**src/rtl/aes_masked_pkg.sv**
```systemverilog
// Shared definitions for the masked AES datapath: byte counts, default S-box
// latency, sequencer state encoding and the shared-state byte indexing helper.
package aes_masked_pkg;

    localparam int NBYTES               = 16;
    localparam int DEFAULT_SBOX_LATENCY = 4;

    typedef enum logic [1:0] {
        ST_IDLE  = 2'd0,
        ST_FEED  = 2'd1,
        ST_DRAIN = 2'd2,
        ST_DONE  = 2'd3
    } seq_state_e;

    // LSB of byte k of share i inside a 128*SHARES shared state vector.
    function automatic int SHARED_BYTE_LSB(input int i, input int k);
        return i * 128 + 8 * k;
    endfunction

endpackage

```
**src/rtl/valid_delay_line.sv**
```systemverilog
// DEPTH-stage shift register carrying a 1-bit strobe alongside a fixed-latency
// pipeline; the asynchronous clear discards anything in flight.
module valid_delay_line #(
    parameter int DEPTH = 4
) (
    input  logic i_clk,
    input  logic i_rst,
    input  logic i_strobe,
    output logic o_strobe
);

    logic [DEPTH-1:0] r_line;

    always_ff @(posedge i_clk or posedge i_rst) begin
        if (i_rst) begin
            r_line <= '0;
        end else begin
            r_line <= (r_line << 1) | DEPTH'(i_strobe);
        end
    end

    assign o_strobe = r_line[DEPTH-1];

endmodule

```
**src/rtl/masked_subbytes_seq.sv**
```systemverilog
// Byte-serial SubBytes sequencer around a pipelined masked S-box.
// Shares are never recombined; a byte is issued only when fresh randomness is present.
//
// state | meaning
// IDLE  | waiting for a shared state
// FEED  | issuing bytes to the S-box, one per cycle with randomness
// DRAIN | all bytes issued, collecting the remaining S-box results
// DONE  | result valid, waiting for the consumer
module masked_subbytes_seq
    import aes_masked_pkg::*;
#(
    parameter int SHARES  = 2,
    parameter int LATENCY = DEFAULT_SBOX_LATENCY
) (
    input  logic                    ClkxCI,
    input  logic                    RstxRI,
    input  logic                    InValidxSI,
    output logic                    InReadyxSO,
    input  logic [128*SHARES-1:0]   StatexDI,
    input  logic                    RndValidxSI,
    output logic                    RndReadyxSO,
    output logic [8*SHARES-1:0]     SboxXxDO,
    input  logic [8*SHARES-1:0]     SboxQxDI,
    output logic                    OutValidxSO,
    input  logic                    OutReadyxSI,
    output logic [128*SHARES-1:0]   StatexDO,
    output logic                    BusyxSO
);

    localparam logic [3:0] LAST_BYTE = 4'(NBYTES - 1);

    seq_state_e              r_fsm;
    seq_state_e              w_fsm_nxt;
    logic [128*SHARES-1:0]   r_state;
    logic [128*SHARES-1:0]   r_result;
    logic [3:0]              r_issue_ptr;
    logic [3:0]              r_write_ptr;
    logic                    w_issue;
    logic                    w_write;
    logic                    w_capture;

    always_comb begin
        w_fsm_nxt   = r_fsm;
        w_issue     = 1'b0;
        w_capture   = 1'b0;
        InReadyxSO  = 1'b0;
        OutValidxSO = 1'b0;
        BusyxSO     = 1'b1;
        case (r_fsm)
            ST_IDLE: begin
                InReadyxSO = 1'b1;
                BusyxSO    = 1'b0;
                if (InValidxSI) begin
                    w_capture = 1'b1;
                    w_fsm_nxt = ST_FEED;
                end
            end
            ST_FEED: begin
                w_issue = RndValidxSI;
                if (RndValidxSI && (r_issue_ptr == LAST_BYTE)) begin
                    w_fsm_nxt = ST_DRAIN;
                end
            end
            ST_DRAIN: begin
                if (w_write && (r_write_ptr == LAST_BYTE)) begin
                    w_fsm_nxt = ST_DONE;
                end
            end
            ST_DONE: begin
                OutValidxSO = 1'b1;
                if (OutReadyxSI) begin
                    w_fsm_nxt = ST_IDLE;
                end
            end
            default: begin
                w_fsm_nxt = ST_IDLE;
            end
        endcase
    end

    assign RndReadyxSO = w_issue;

    // Zero default keeps captured bytes off the S-box input outside their issue cycle.
    always_comb begin
        SboxXxDO = '0;
        if (w_issue) begin
            for (int i = 0; i < SHARES; i++) begin
                SboxXxDO[i*8 +: 8] = r_state[SHARED_BYTE_LSB(i, int'(r_issue_ptr)) +: 8];
            end
        end
    end

    valid_delay_line #(
        .DEPTH (LATENCY)
    ) u_valid_dly (
        .i_clk    (ClkxCI),
        .i_rst    (RstxRI),
        .i_strobe (w_issue),
        .o_strobe (w_write)
    );

    always_ff @(posedge ClkxCI or posedge RstxRI) begin
        if (RstxRI) begin
            r_fsm       <= ST_IDLE;
            r_state     <= '0;
            r_result    <= '0;
            r_issue_ptr <= '0;
            r_write_ptr <= '0;
        end else begin
            r_fsm <= w_fsm_nxt;
            if (w_capture) begin
                r_state     <= StatexDI;
                r_issue_ptr <= '0;
                r_write_ptr <= '0;
            end else begin
                if (w_issue) begin
                    r_issue_ptr <= r_issue_ptr + 4'd1;
                end
                if (w_write) begin
                    for (int i = 0; i < SHARES; i++) begin
                        r_result[SHARED_BYTE_LSB(i, int'(r_write_ptr)) +: 8] <= SboxQxDI[i*8 +: 8];
                    end
                    r_write_ptr <= r_write_ptr + 4'd1;
                end
            end
        end
    end

    assign StatexDO = r_result;

endmodule
```
**config.mk**
```make
export PLATFORM = ihp-sg13g2
export DESIGN_NAME = masked_subbytes_seq
export DESIGN_NICKNAME = d
export VERILOG_FILES = /design/src/rtl/aes_masked_pkg.sv /design/src/rtl/valid_delay_line.sv /design/src/rtl/masked_subbytes_seq.sv
export SDC_FILE = /design/constraint.sdc
export NUM_CORES = 1
export LEC_CHECK = 0
export BUFFER_PORTS_ARGS = -buffer_cell sg13g2_buf_1
export CAP_MARGIN = 10
export CORE_UTILIZATION = 40
export CTS_CLUSTER_DIAMETER = 50
export DETAILED_ROUTE_END_ITERATION = 6
export GPL_ROUTABILITY_DRIVEN = 0
export PLACE_DENSITY = 0.74
export SLEW_MARGIN = 5
export SYNTH_ARGS = -nofsm -noshare
export SYNTH_HDL_FRONTEND = slang
export SYNTH_SLANG_ARGS = --single-unit
```
**constraint.sdc**
```tcl
create_clock -name ClkxCI -period 9.31 [get_ports ClkxCI]
set_input_delay 0.4655 -clock ClkxCI [delete_from_list [all_inputs] [get_ports ClkxCI]]
set_output_delay 0.4655 -clock ClkxCI [all_outputs]
set_load 0.02 [all_outputs]
```
==> summary.txt, run 1 <==
Power
  – Gate power share: 0.239
  – Net Sw Frac: 0.245
  – Pleak: 3690 nW
  – Peak supply drop: 1930 uV
  – Pwr dens: 198 mW/mm^2
  – Switch Pwr: 2.41 mW
  – Sequential Power Share: 0.518
  – Pint: 7.40 mW
  – Clk pwr share: 0.244

CTS
  – Clk pin slew, worst setup/hold paths: 0.02 ns
  – CTS Sinks: 526
  – CTS Buffer Depth: 3
  – Clock latency on the worst-skew pair: 0.33 ns
  – H-Tree Depth: 4
  – Clk root buf: buf_16
  – Post-CTS sizing: 0
  – TritonCTS clock tree: done
  – TritonCTS Buffers: 93
  – Hold-fix buffers, CTS: 0
  – Setup Fix Bufs, Post-CTS: 0

Route
  – Post-route ant nets: 0
  – Metal3 wire length: 59800 um
  – DRT Metal2 WL: 40700 um
  – DR vias: 14200
  – Total Routed Length: 102000 um
  – DRT iter0 DRCs: 633
  – DRC viols: 0
  – Via density: 6.58
  – WL per Instance: 47.6 um
  – DR pass1 iterations: 4
  – Metal4 WL: 1670 um

Finish
  – Most frequent cells in the layout: buf_1 (765), dfrbpq_1 (526), mux2_1 (518), buf_16 (103), mux4_1 (62)
  – P&R area growth vs syn: 20.3%
  – Share of cells above drive strength 1: 0.0614
  – Antenna diode count: 0
  – Commonest non-fill, non-tap cell in the layout: buf_1
  – Layout net count: 2395

Global route
  – Metal3 Usage GRT: 0.214
  – GRT busiest layer: Metal3
  – GRT overflow: 0
  – Gr usage total: 0.103
  – Number of global-route vias before repair: 15700
  – Initial antenna violation count: 1
  – First-pass GRT wire length: 143000 um
  – Largest net degree at the start of global routing: 17
  – Metal4 Use GR: 0.00214
  – Grt Metal2 use: 0.192

Floorplan
  – FP Rows: 84
  – Die Span X: 355 um
  – Starting Density: 0.404
  – # Taps: 0
  – Total core area: 0.102 mm^2
  – Chip Height: 355 um
  – DIE AREA: 0.126 mm^2
  – IO Pins: 553

Timing
  – Max-fanout violation count: 1
  – Relative slew slack: 0.744
  – RSZ-0062 raised after global routing: no
  – Fmax: 295 MHz
  – Min Clock Period, post-route: 3.39 ns
  – Final WS setup: 5.92 ns
  – Worst slew pin tran: 0.642 ns
  – Setup violators final: 0
  – Final hold vios: 0
  – Clock skew: 0.0107 ns
  – Setup TNS: 0 ns
  – Fin crit share: 0.364
  – Fin. max-slew vios: 0

Worst setup path
  – CP endpoint kind: output pin
  – CP startpoint kind: flip-flop
  – Max FO, Critical Path: 8
  – WP data arrival: 2.92 ns
  – Required time of the critical path: 8.84 ns
  – Setup Crit Path Kind: flip-flop to output pin

Placement
  – Detailed Place HPWL: 84400 um
  – I/O Buffers: 552
  – Dpl ws: 6.33 ns

Yosys
  – Dominant synthesized flop cell: dfrbpq_1
  – Syn Nets: 1667
  – Yosys reg bits: 526
  – Distinct cell type count after synthesis: 29
  – Mapped Cells: 1390
  – Synth Cell Area: 0.0411 mm^2
  – YS warnings: 1
  – Syn Area/Cell: 29.6 um^2
  – Seq/Total Area, Yosys: 0.627

Run
  – Max Cap Viol: 0

Run status
  – Outcome: complete, but fails checks
  – Failing checks: fanout limit

Worst hold path
  – Worst Hold Class: flip-flop to flip-flop
worst max-delay path, cell delays in order, from the launching register on:
cell	delay [ns]
dfrbpq_1	0.26
buf_1	0.24
buf_1	0.27
buf_1	0.34
buf_1	0.41
buf_1	0.38
mux4_1	0.33
a22oi_1	0.13
nand2_1	0.09
buf_1	0.13
cells in the mapped netlist (2+ instances only):
cell type	count	area [um^2]
nand4_1	7	76.2
nand2_1	30	218
mux2_1	518	9400
buf_16	5	227
nor2_1	11	79.8
dfrbpq_1	526	25800
nand3b_1	2	25.4
buf_2	14	127
o21ai_1	3	27.2
buf_4	39	566
buf_1	35	254
a21oi_2	2	29.0
nor2_2	4	43.5
nor3_2	3	49.0
nor2b_1	16	145
mux4_1	62	2360
nor3_1	2	18.1
a21oi_1	5	45.4
a22oi_1	29	315
inv_1	5	27.2
nor2b_2	3	38.1
buf_8	39	920
nand3_1	6	54.4
xnor2_1	3	43.5
and2_1	13	118
xor2_1	5	72.6
layout make-up:
class | count | area, um^2
multi-input cells | 727 | 13200
clock inverters | 22 | 156
fillers | 5263 | 52200
repair buffers | 765 | 5550
flip-flops and latches | 526 | 25800
inverters | 5 | 29.0
clock buffers | 106 | 4740
power groups by stage:
stage | logic [mW] | registers (mW) | clock network (mW)
after floorplan | 1.49 | 5.16 | 0
after global placement | 2.29 | 5.06 | 0
after detailed placement | 2.32 | 5.07 | 0
after CTS | 2.34 | 5.06 | 2.39
after global routing | 2.48 | 5.14 | 2.47
final | 2.34 | 5.08 | 2.39
per-layer routing:
metal	part of all wire	vias up
Metal5	0.0035	-
Metal4	0.016	14
Metal3	0.58	245
Metal2	0.40	6899
Metal1	-	7002
logic make-up after synthesis:
family / Yosys count / share of synthesized area
buf+inv: 137 / 0.0516
flops: 526 / 0.627
xor+xnor: 8 / 0.00283
mux: 580 / 0.286
compound gates: 40 / 0.0104
simple gates: 99 / 0.0216
worst paths after layout:
kind / to / cells past startpoint / startpoint / slack [ns]
max reg2reg: r_state[204]$_DFFE_PP0P_ / 7 / r_fsm[1]$_DFFE_PP0P_ / 7.11
min reg2reg: u_valid_dly.r_line[1]$_DFF_PP0_ / 0 / u_valid_dly.r_line[0]$_DFF_PP0_ / 0.19
min: u_valid_dly.r_line[1]$_DFF_PP0_ / 0 / u_valid_dly.r_line[0]$_DFF_PP0_ / 0.19
max in group asynchronous: StatexDO[158]$_DFFE_PP0P_ / 10 / RstxRI / 6.78
min in group asynchronous: r_state[5]$_DFFE_PP0P_ / 2 / RstxRI / 0.41
max: SboxXxDO[3] / 9 / r_issue_ptr[0]$_DFFE_PP0P_ / 5.92
state kept, by name (all words and copies together), names as in the netlist:
register            flops
StatexDO              256
r_state               256
r_issue_ptr             4
r_write_ptr             4
u_valid_dly.r_line      4
r_fsm                   2
metrics by stage:
stage | util | instance area (um^2) | hold slack, ns | power [mW] | instances
after global routing | 0.486 | 49400 | 0.199 | 10.1 | 2151
after floorplan | - | 41100 | 0.184 | 6.65 | 1390
after global placement | 0.438 | 44500 | 0.184 | 7.35 | 2023
after detailed placement | 0.438 | 44500 | 0.184 | 7.39 | 2023
after CTS | 0.486 | 49400 | 0.191 | 9.79 | 2151
final | 0.486 | 49400 | 0.191 | 9.81 | 2151
(Power assumes the default switching activity.)
==> run 2: changes to the inputs <==
--- a/config.mk
+++ b/config.mk
@@ -11,7 +11,7 @@
 export CTS_CLUSTER_DIAMETER = 50
 export DETAILED_ROUTE_END_ITERATION = 6
 export GPL_ROUTABILITY_DRIVEN = 0
-export PLACE_DENSITY = 0.74
+export PLACE_DENSITY = 0.71
 export SLEW_MARGIN = 5
 export SYNTH_ARGS = -nofsm -noshare
 export SYNTH_HDL_FRONTEND = slang
==> constraint.sdc (replaced) <==
create_clock -name ClkxCI -period 3.27 [get_ports ClkxCI]
set_input_delay 0.1635 -clock ClkxCI [delete_from_list [all_inputs] [get_ports ClkxCI]]
set_output_delay 0.1635 -clock ClkxCI [all_outputs]
set_load 0.02 [all_outputs]
==> run 2 against run 1 <==
First-iteration DRC count rose by 13%. Sequential cell count did not move. Largest power group unchanged. Clock skew fell by 0.0016 ns. Sequential share of layout area fell by 2.6 points. Critical path depth fell by 3. Total power rose to 2.9 times the previous value. Combinational power rose to 2.9 times the previous value. Count of clock-buffer cells in the layout rose by 2. Via count rose by 3.7%. Highest routed layer unchanged. Core utilization rose by 2.5 points. The run still ends with fanout limit unresolved. Sequential power rose to 2.8 times the previous value.
==> summary.txt, run 2 (synthesis results as in run 1) <==
Timing
  – Final hold vios: 0
  – Max-fanout violation count: 1
  – Fin. max-slew vios: 0
  – Fin crit share: 0.698
  – RSZ-0062 raised after global routing: no
  – Min Clock Period, post-route: 2.28 ns
  – Fmax: 438 MHz
  – Setup violators final: 0
  – Worst slew pin tran: 0.600 ns
  – Setup TNS: 0 ns
  – Clock skew: 0.00908 ns
  – Relative slew slack: 0.761

Worst setup path
  – Max FO, Critical Path: 8
  – Required time of the critical path: 3.11 ns
  – CP startpoint kind: flip-flop
  – Setup Crit Path Kind: flip-flop to output pin
  – R2r setup slk: 1.51 ns
  – WP data arrival: 2.12 ns
  – CP endpoint kind: output pin

Global route
  – Number of global-route vias before repair: 16100
  – Gr usage total: 0.105
  – First-pass GRT wire length: 146000 um
  – Initial antenna violation count: 4
  – GRT overflow: 0
  – Largest net degree at the start of global routing: 17
  – Metal3 Usage GRT: 0.214
  – GRT busiest layer: Metal3
  – Grt Metal2 use: 0.202
  – Metal4 Use GR: 0.000735

Run status
  – Failing checks: fanout limit
  – Outcome: complete, but fails checks

Floorplan
  – DIE AREA: 0.126 mm^2
  – Starting Density: 0.404
  – FP Rows: 84
  – IO Pins: 553
  – Total core area: 0.102 mm^2
  – Die Span X: 355 um
  – Chip Height: 355 um
  – # Taps: 0

CTS
  – Clk root buf: buf_16
  – H-Tree Depth: 4
  – CTS Sinks: 526
  – Clk pin slew, worst setup/hold paths: 0.02 ns
  – CTS Buffer Depth: 3
  – TritonCTS clock tree: done
  – Clock latency on the worst-skew pair: 0.34 ns
  – TritonCTS Buffers: 95

Route
  – DRC viols: 0
  – Total Routed Length: 104000 um
  – Via density: 6.34
  – WL per Instance: 44.9 um
  – DRT iter0 DRCs: 716
  – DR vias: 14700
  – Post-route ant nets: 0
  – DR pass1 iterations: 5

Placement
  – Cells after DPL: 2031
  – I/O Buffers: 552
  – Detailed Place HPWL: 82400 um

Power
  – Pleak: 3590 nW
  – Peak supply drop: 7950 uV
  – Pwr dens: 538 mW/mm^2

Run
  – Max Cap Viol: 0

Finish
  – Layout fillers: 5088
  – Layout net count: 2552
  – Share of cells above drive strength 1: 0.0604
  – Finished Layout Cells: 2316
  – Commonest non-fill, non-tap cell in the layout: buf_1
  – Antenna diode count: 0
  – P&R area growth vs syn: 26.5%
  – Most frequent cells in the layout: buf_1 (767), dfrbpq_1 (526), mux2_1 (518), dlygate4sd3_1 (147), buf_16 (102)

Worst hold path
  – Worst Hold Class: input pin to flip-flop
==> run 2: what timing repair did <==
item	in CTS	in global routing
endpoints found under the setup margin	0	0
setup buffers	0	0
hold endpoints to repair	132	16
gates resized for setup	0	0
hold buffers	132	15
==> run 2: where the power goes <==
group	switching (mW)	internal, mW
combinational	3.26	3.55
clock	2.14	4.69
sequential	1.39	12.9
total	6.79	21.2
==> run 2: worst paths after layout <==
path | start | endpoint | cells after the start
min in group asynchronous | RstxRI | StatexDO[239]$_DFFE_PP0P_ | 3
max in group asynchronous | RstxRI | StatexDO[149]$_DFFE_PP0P_ | 7
min reg2reg | u_valid_dly.r_line[2]$_DFF_PP0_ | u_valid_dly.r_line[3]$_DFF_PP0_ | 0
max | r_issue_ptr[0]$_DFFE_PP0P_ | SboxXxDO[12] | 6
min | StatexDI[219] | r_state[219]$_DFFE_PP0P_ | 2
max reg2reg | r_fsm[0]$_DFFE_PP0P_ | StatexDO[80]$_DFFE_PP0P_ | 6
==> run 2: area by class of cell <==
type	instances	area [um^2]	area share
multi-input combinational	727	13200	0.254
sequential	526	25800	0.496
clock buffer	108	4770	0.0917
timing repair buffer	920	8040	0.155
clock inverter	30	189	0.00363
inverter	5	32.7	0.000628
==> run 2: through the flow <==
stage | total power, mW | utilization | hold slack, ns | setup WS [ns] | instance area, um^2
global route | 28.8 | 0.511 | -0.00369 | 0.841 | 52000
floorplan | 18.8 | - | 0.184 | 0.644 | 41100
detailed placement | 21.0 | 0.439 | 0.186 | 1.31 | 44600
CTS | 27.9 | 0.509 | 0.000165 | 0.929 | 51700
global placement | 20.8 | 0.439 | 0.185 | 1.38 | 44600
finish | 28.0 | 0.511 | 0.0340 | 0.986 | 52000
==> run 2: critical path, stage by stage, from the launching register on <==
cell,delay (ns)
dfrbpq_1,0.28
buf_1,0.38
buf_1,0.29
mux4_1,0.30
a22oi_1,0.16
nand2_1,0.22
buf_1,0.17
==> run 2: routing by layer <==
metal / wire [um] / up-vias
Metal1: - / 7321
Metal2: 42900 / 7106
Metal3: 59600 / 249
Metal4: 1330 / 12
Metal5: 96 / -
==> run 3: changes to the inputs <==
==> constraint.sdc (replaced) <==
create_clock -name ClkxCI -period 2.2 [get_ports ClkxCI]
set_input_delay 0.11 -clock ClkxCI [delete_from_list [all_inputs] [get_ports ClkxCI]]
set_output_delay 0.11 -clock ClkxCI [all_outputs]
set_load 0.02 [all_outputs]
==> run 3 against run 2 <==
The run still ends with fanout limit unresolved. First-iteration DRC count up 54%. Clock power up 49%. Critical path type unchanged. Wire length up 11%. Total power up 51%. Final area up 4.4%. Hold slack better by 0.0072 ns. Register-to-register slack worse by 1.0 ns. Count of clock-buffer cells in the layout down 2.
==> summary.txt, run 3 (synthesis results as in run 1) <==
Worst hold path
  – Hold Path Origin: StatexDI[171]
  – Worst Hold Class: input pin to flip-flop
  – Worst Hold End: r_state[171]$_DFFE_PP0P_
  – Hold Path Cell Cnt: 2

Power
  – Peak supply drop: 8760 uV
  – Pleak: 3520 nW
  – Pwr dens: 779 mW/mm^2

Placement
  – Cell Area, Placed: 0.0450 mm^2
  – Detailed Place HPWL: 82200 um
  – I/O Buffers: 552
  – Dpl ws: 0.541 ns

Finish
  – Layout net count: 2693
  – Layout fillers: 4834
  – Commonest non-fill, non-tap cell in the layout: buf_1
  – Antenna diode count: 0
  – Multi-input combinational cell area: 0.0132 mm^2
  – Share of cells above drive strength 1: 0.0754
  – Register area: 0.0258 mm^2
  – Most frequent cells in the layout: buf_1 (753), dfrbpq_1 (526), mux2_1 (518), dlygate4sd3_1 (260), buf_16 (104)
  – Post-route cell area: 0.0543 mm^2
  – P&R area growth vs syn: 32.2%
  – Layout Utilization: 0.534

Timing
  – Min Clock Period, post-route: 2.01 ns
  – Setup violators final: 0
  – Fin. max-slew vios: 0
  – Final hold vios: 0
  – Fin crit share: 0.912
  – Setup TNS: 0 ns
  – Final WS setup: 0.194 ns
  – Fmax: 499 MHz
  – Max-fanout violation count: 1
  – Relative slew slack: 0.764
  – RSZ-0062 raised after global routing: no
  – Clock skew: 0.0149 ns
  – Worst slew pin tran: 0.591 ns

Worst setup path
  – Required time of the critical path: 2.09 ns
  – WP buf/inv: 2
  – CP max-delay cell: nand3b_1
  – CP endpoint kind: output pin
  – CP top delay family: simple AND/OR/NAND/NOR gates
  – Setup Crit Path Kind: flip-flop to output pin
  – Most frequent CP cell: buf_1
  – Reg2reg end: r_state[34]$_DFFE_PP0P_
  – CP max stage delay: 0.36 ns
  – WP data arrival: 1.90 ns
  – RR Startpoint: r_fsm[1]$_DFFE_PP0P_
  – Path depth of the worst reg2reg path: 6
  – CP Cell Sequence: nand3b_1 -> nor2_2 -> buf_1 -> a22oi_1 -> nand2_1 -> buf_1
  – R2r setup slk: 0.51 ns
  – Max FO, Critical Path: 8
  – CP startpoint kind: flip-flop

Route
  – DR vias: 16000
  – Metal3 wire length: 61300 um
  – DRT Metal2 WL: 48200 um
  – Via density: 6.52
  – Max Used Layer: Metal5
  – DR pass1 iterations: 5
  – WL per Instance: 46.9 um
  – Total Routed Length: 115000 um
  – Metal4 WL: 5430 um
  – DRC viols: 0
  – Post-route ant nets: 0
  – DRT iter0 DRCs: 1103

Floorplan
  – DIE AREA: 0.126 mm^2
  – Total core area: 0.102 mm^2
  – Die Span X: 355 um
  – IO Pins: 553
  – # Taps: 0
  – Chip Height: 355 um
  – FP Rows: 84
  – Starting Density: 0.404

Run
  – Max Cap Viol: 0

CTS
  – TritonCTS clock tree: done
  – H-Tree Depth: 4
  – CTS Buffer Depth: 3
  – Clk pin slew, worst setup/hold paths: 0.02 ns
  – CTS Sinks: 526
  – TritonCTS Buffers: 95
  – Clock latency on the worst-skew pair: 0.33 ns
  – Clk root buf: buf_16

Global route
  – Gr usage total: 0.113
  – First-pass GRT wire length: 157000 um
  – GRT overflow: 0
  – Initial antenna violation count: 1
  – Number of global-route vias before repair: 17300
  – Largest net degree at the start of global routing: 17

Run status
  – Outcome: complete, but fails checks
  – Failing checks: fanout limit
[run 3: worst max path at each step]
stage,slack [ns],cells after the start,end,startpoint
final,0.19,6,SboxXxDO[8],r_fsm[0]$_DFFE_PP0P_
after global routing,0.04,6,SboxXxDO[8],r_fsm[0]$_DFFE_PP0P_
after CTS,0.15,6,SboxXxDO[10],r_fsm[0]$_DFFE_PP0P_
after detailed placement,0.54,6,SboxXxDO[10],r_fsm[0]$_DFFE_PP0P_
after global placement,0.57,6,SboxXxDO[7],r_fsm[0]$_DFFE_PP0P_
after floorplan,0.73,1,StatexDO[0]$_DFFE_PP0P_,RstxRI
[run 3: final cells by class]
type | count | share of cell area
clock buffers | 106 | 0.0874
clock inverters | 27 | 0.00354
repair buffers | 1061 | 0.191
multi-input cells | 727 | 0.243
inverters | 5 | 0.000735
flip-flops and latches | 526 | 0.475
[run 3: power by group]
group,total [mW],internal (mW),switching [mW]
Sequential,21.3,19.2,2.10
Clock,10.2,6.95,3.21
Combinational,10.8,5.54,5.23
[run 3: metrics by stage]
| stage | hold WS (ns) | total power [mW] | instances |
|---|---|---|---|
| 5_1_grt | 0.00223 | 43.5 | 2452 |
| 3_3_place_gp | 0.185 | 31.2 | 2049 |
| 2_1_floorplan | 0.184 | 27.9 | 1390 |
| 6_report | 0.0412 | 42.3 | 2452 |
| 3_5_place_dp | 0.186 | 31.4 | 2049 |
| 4_1_cts | 0.000971 | 41.8 | 2434 |
[run 3: what timing repair did]
item / 4_1_cts / 5_1_grt
gates resized for setup: 0 / 0
setup buffers: 0 / 10
hold endpoints to repair: 256 / 9
setup endpoints to repair: 0 / 11
hold buffers: 252 / 8
[run 3: routing by layer]
layer | GRT usage | vias to the layer above
Metal1 | - | 7602
Metal2 | 0.226 | 7840
Metal3 | 0.218 | 515
Metal4 | 0.00815 | 24
Metal5 | 0.0000811 | -
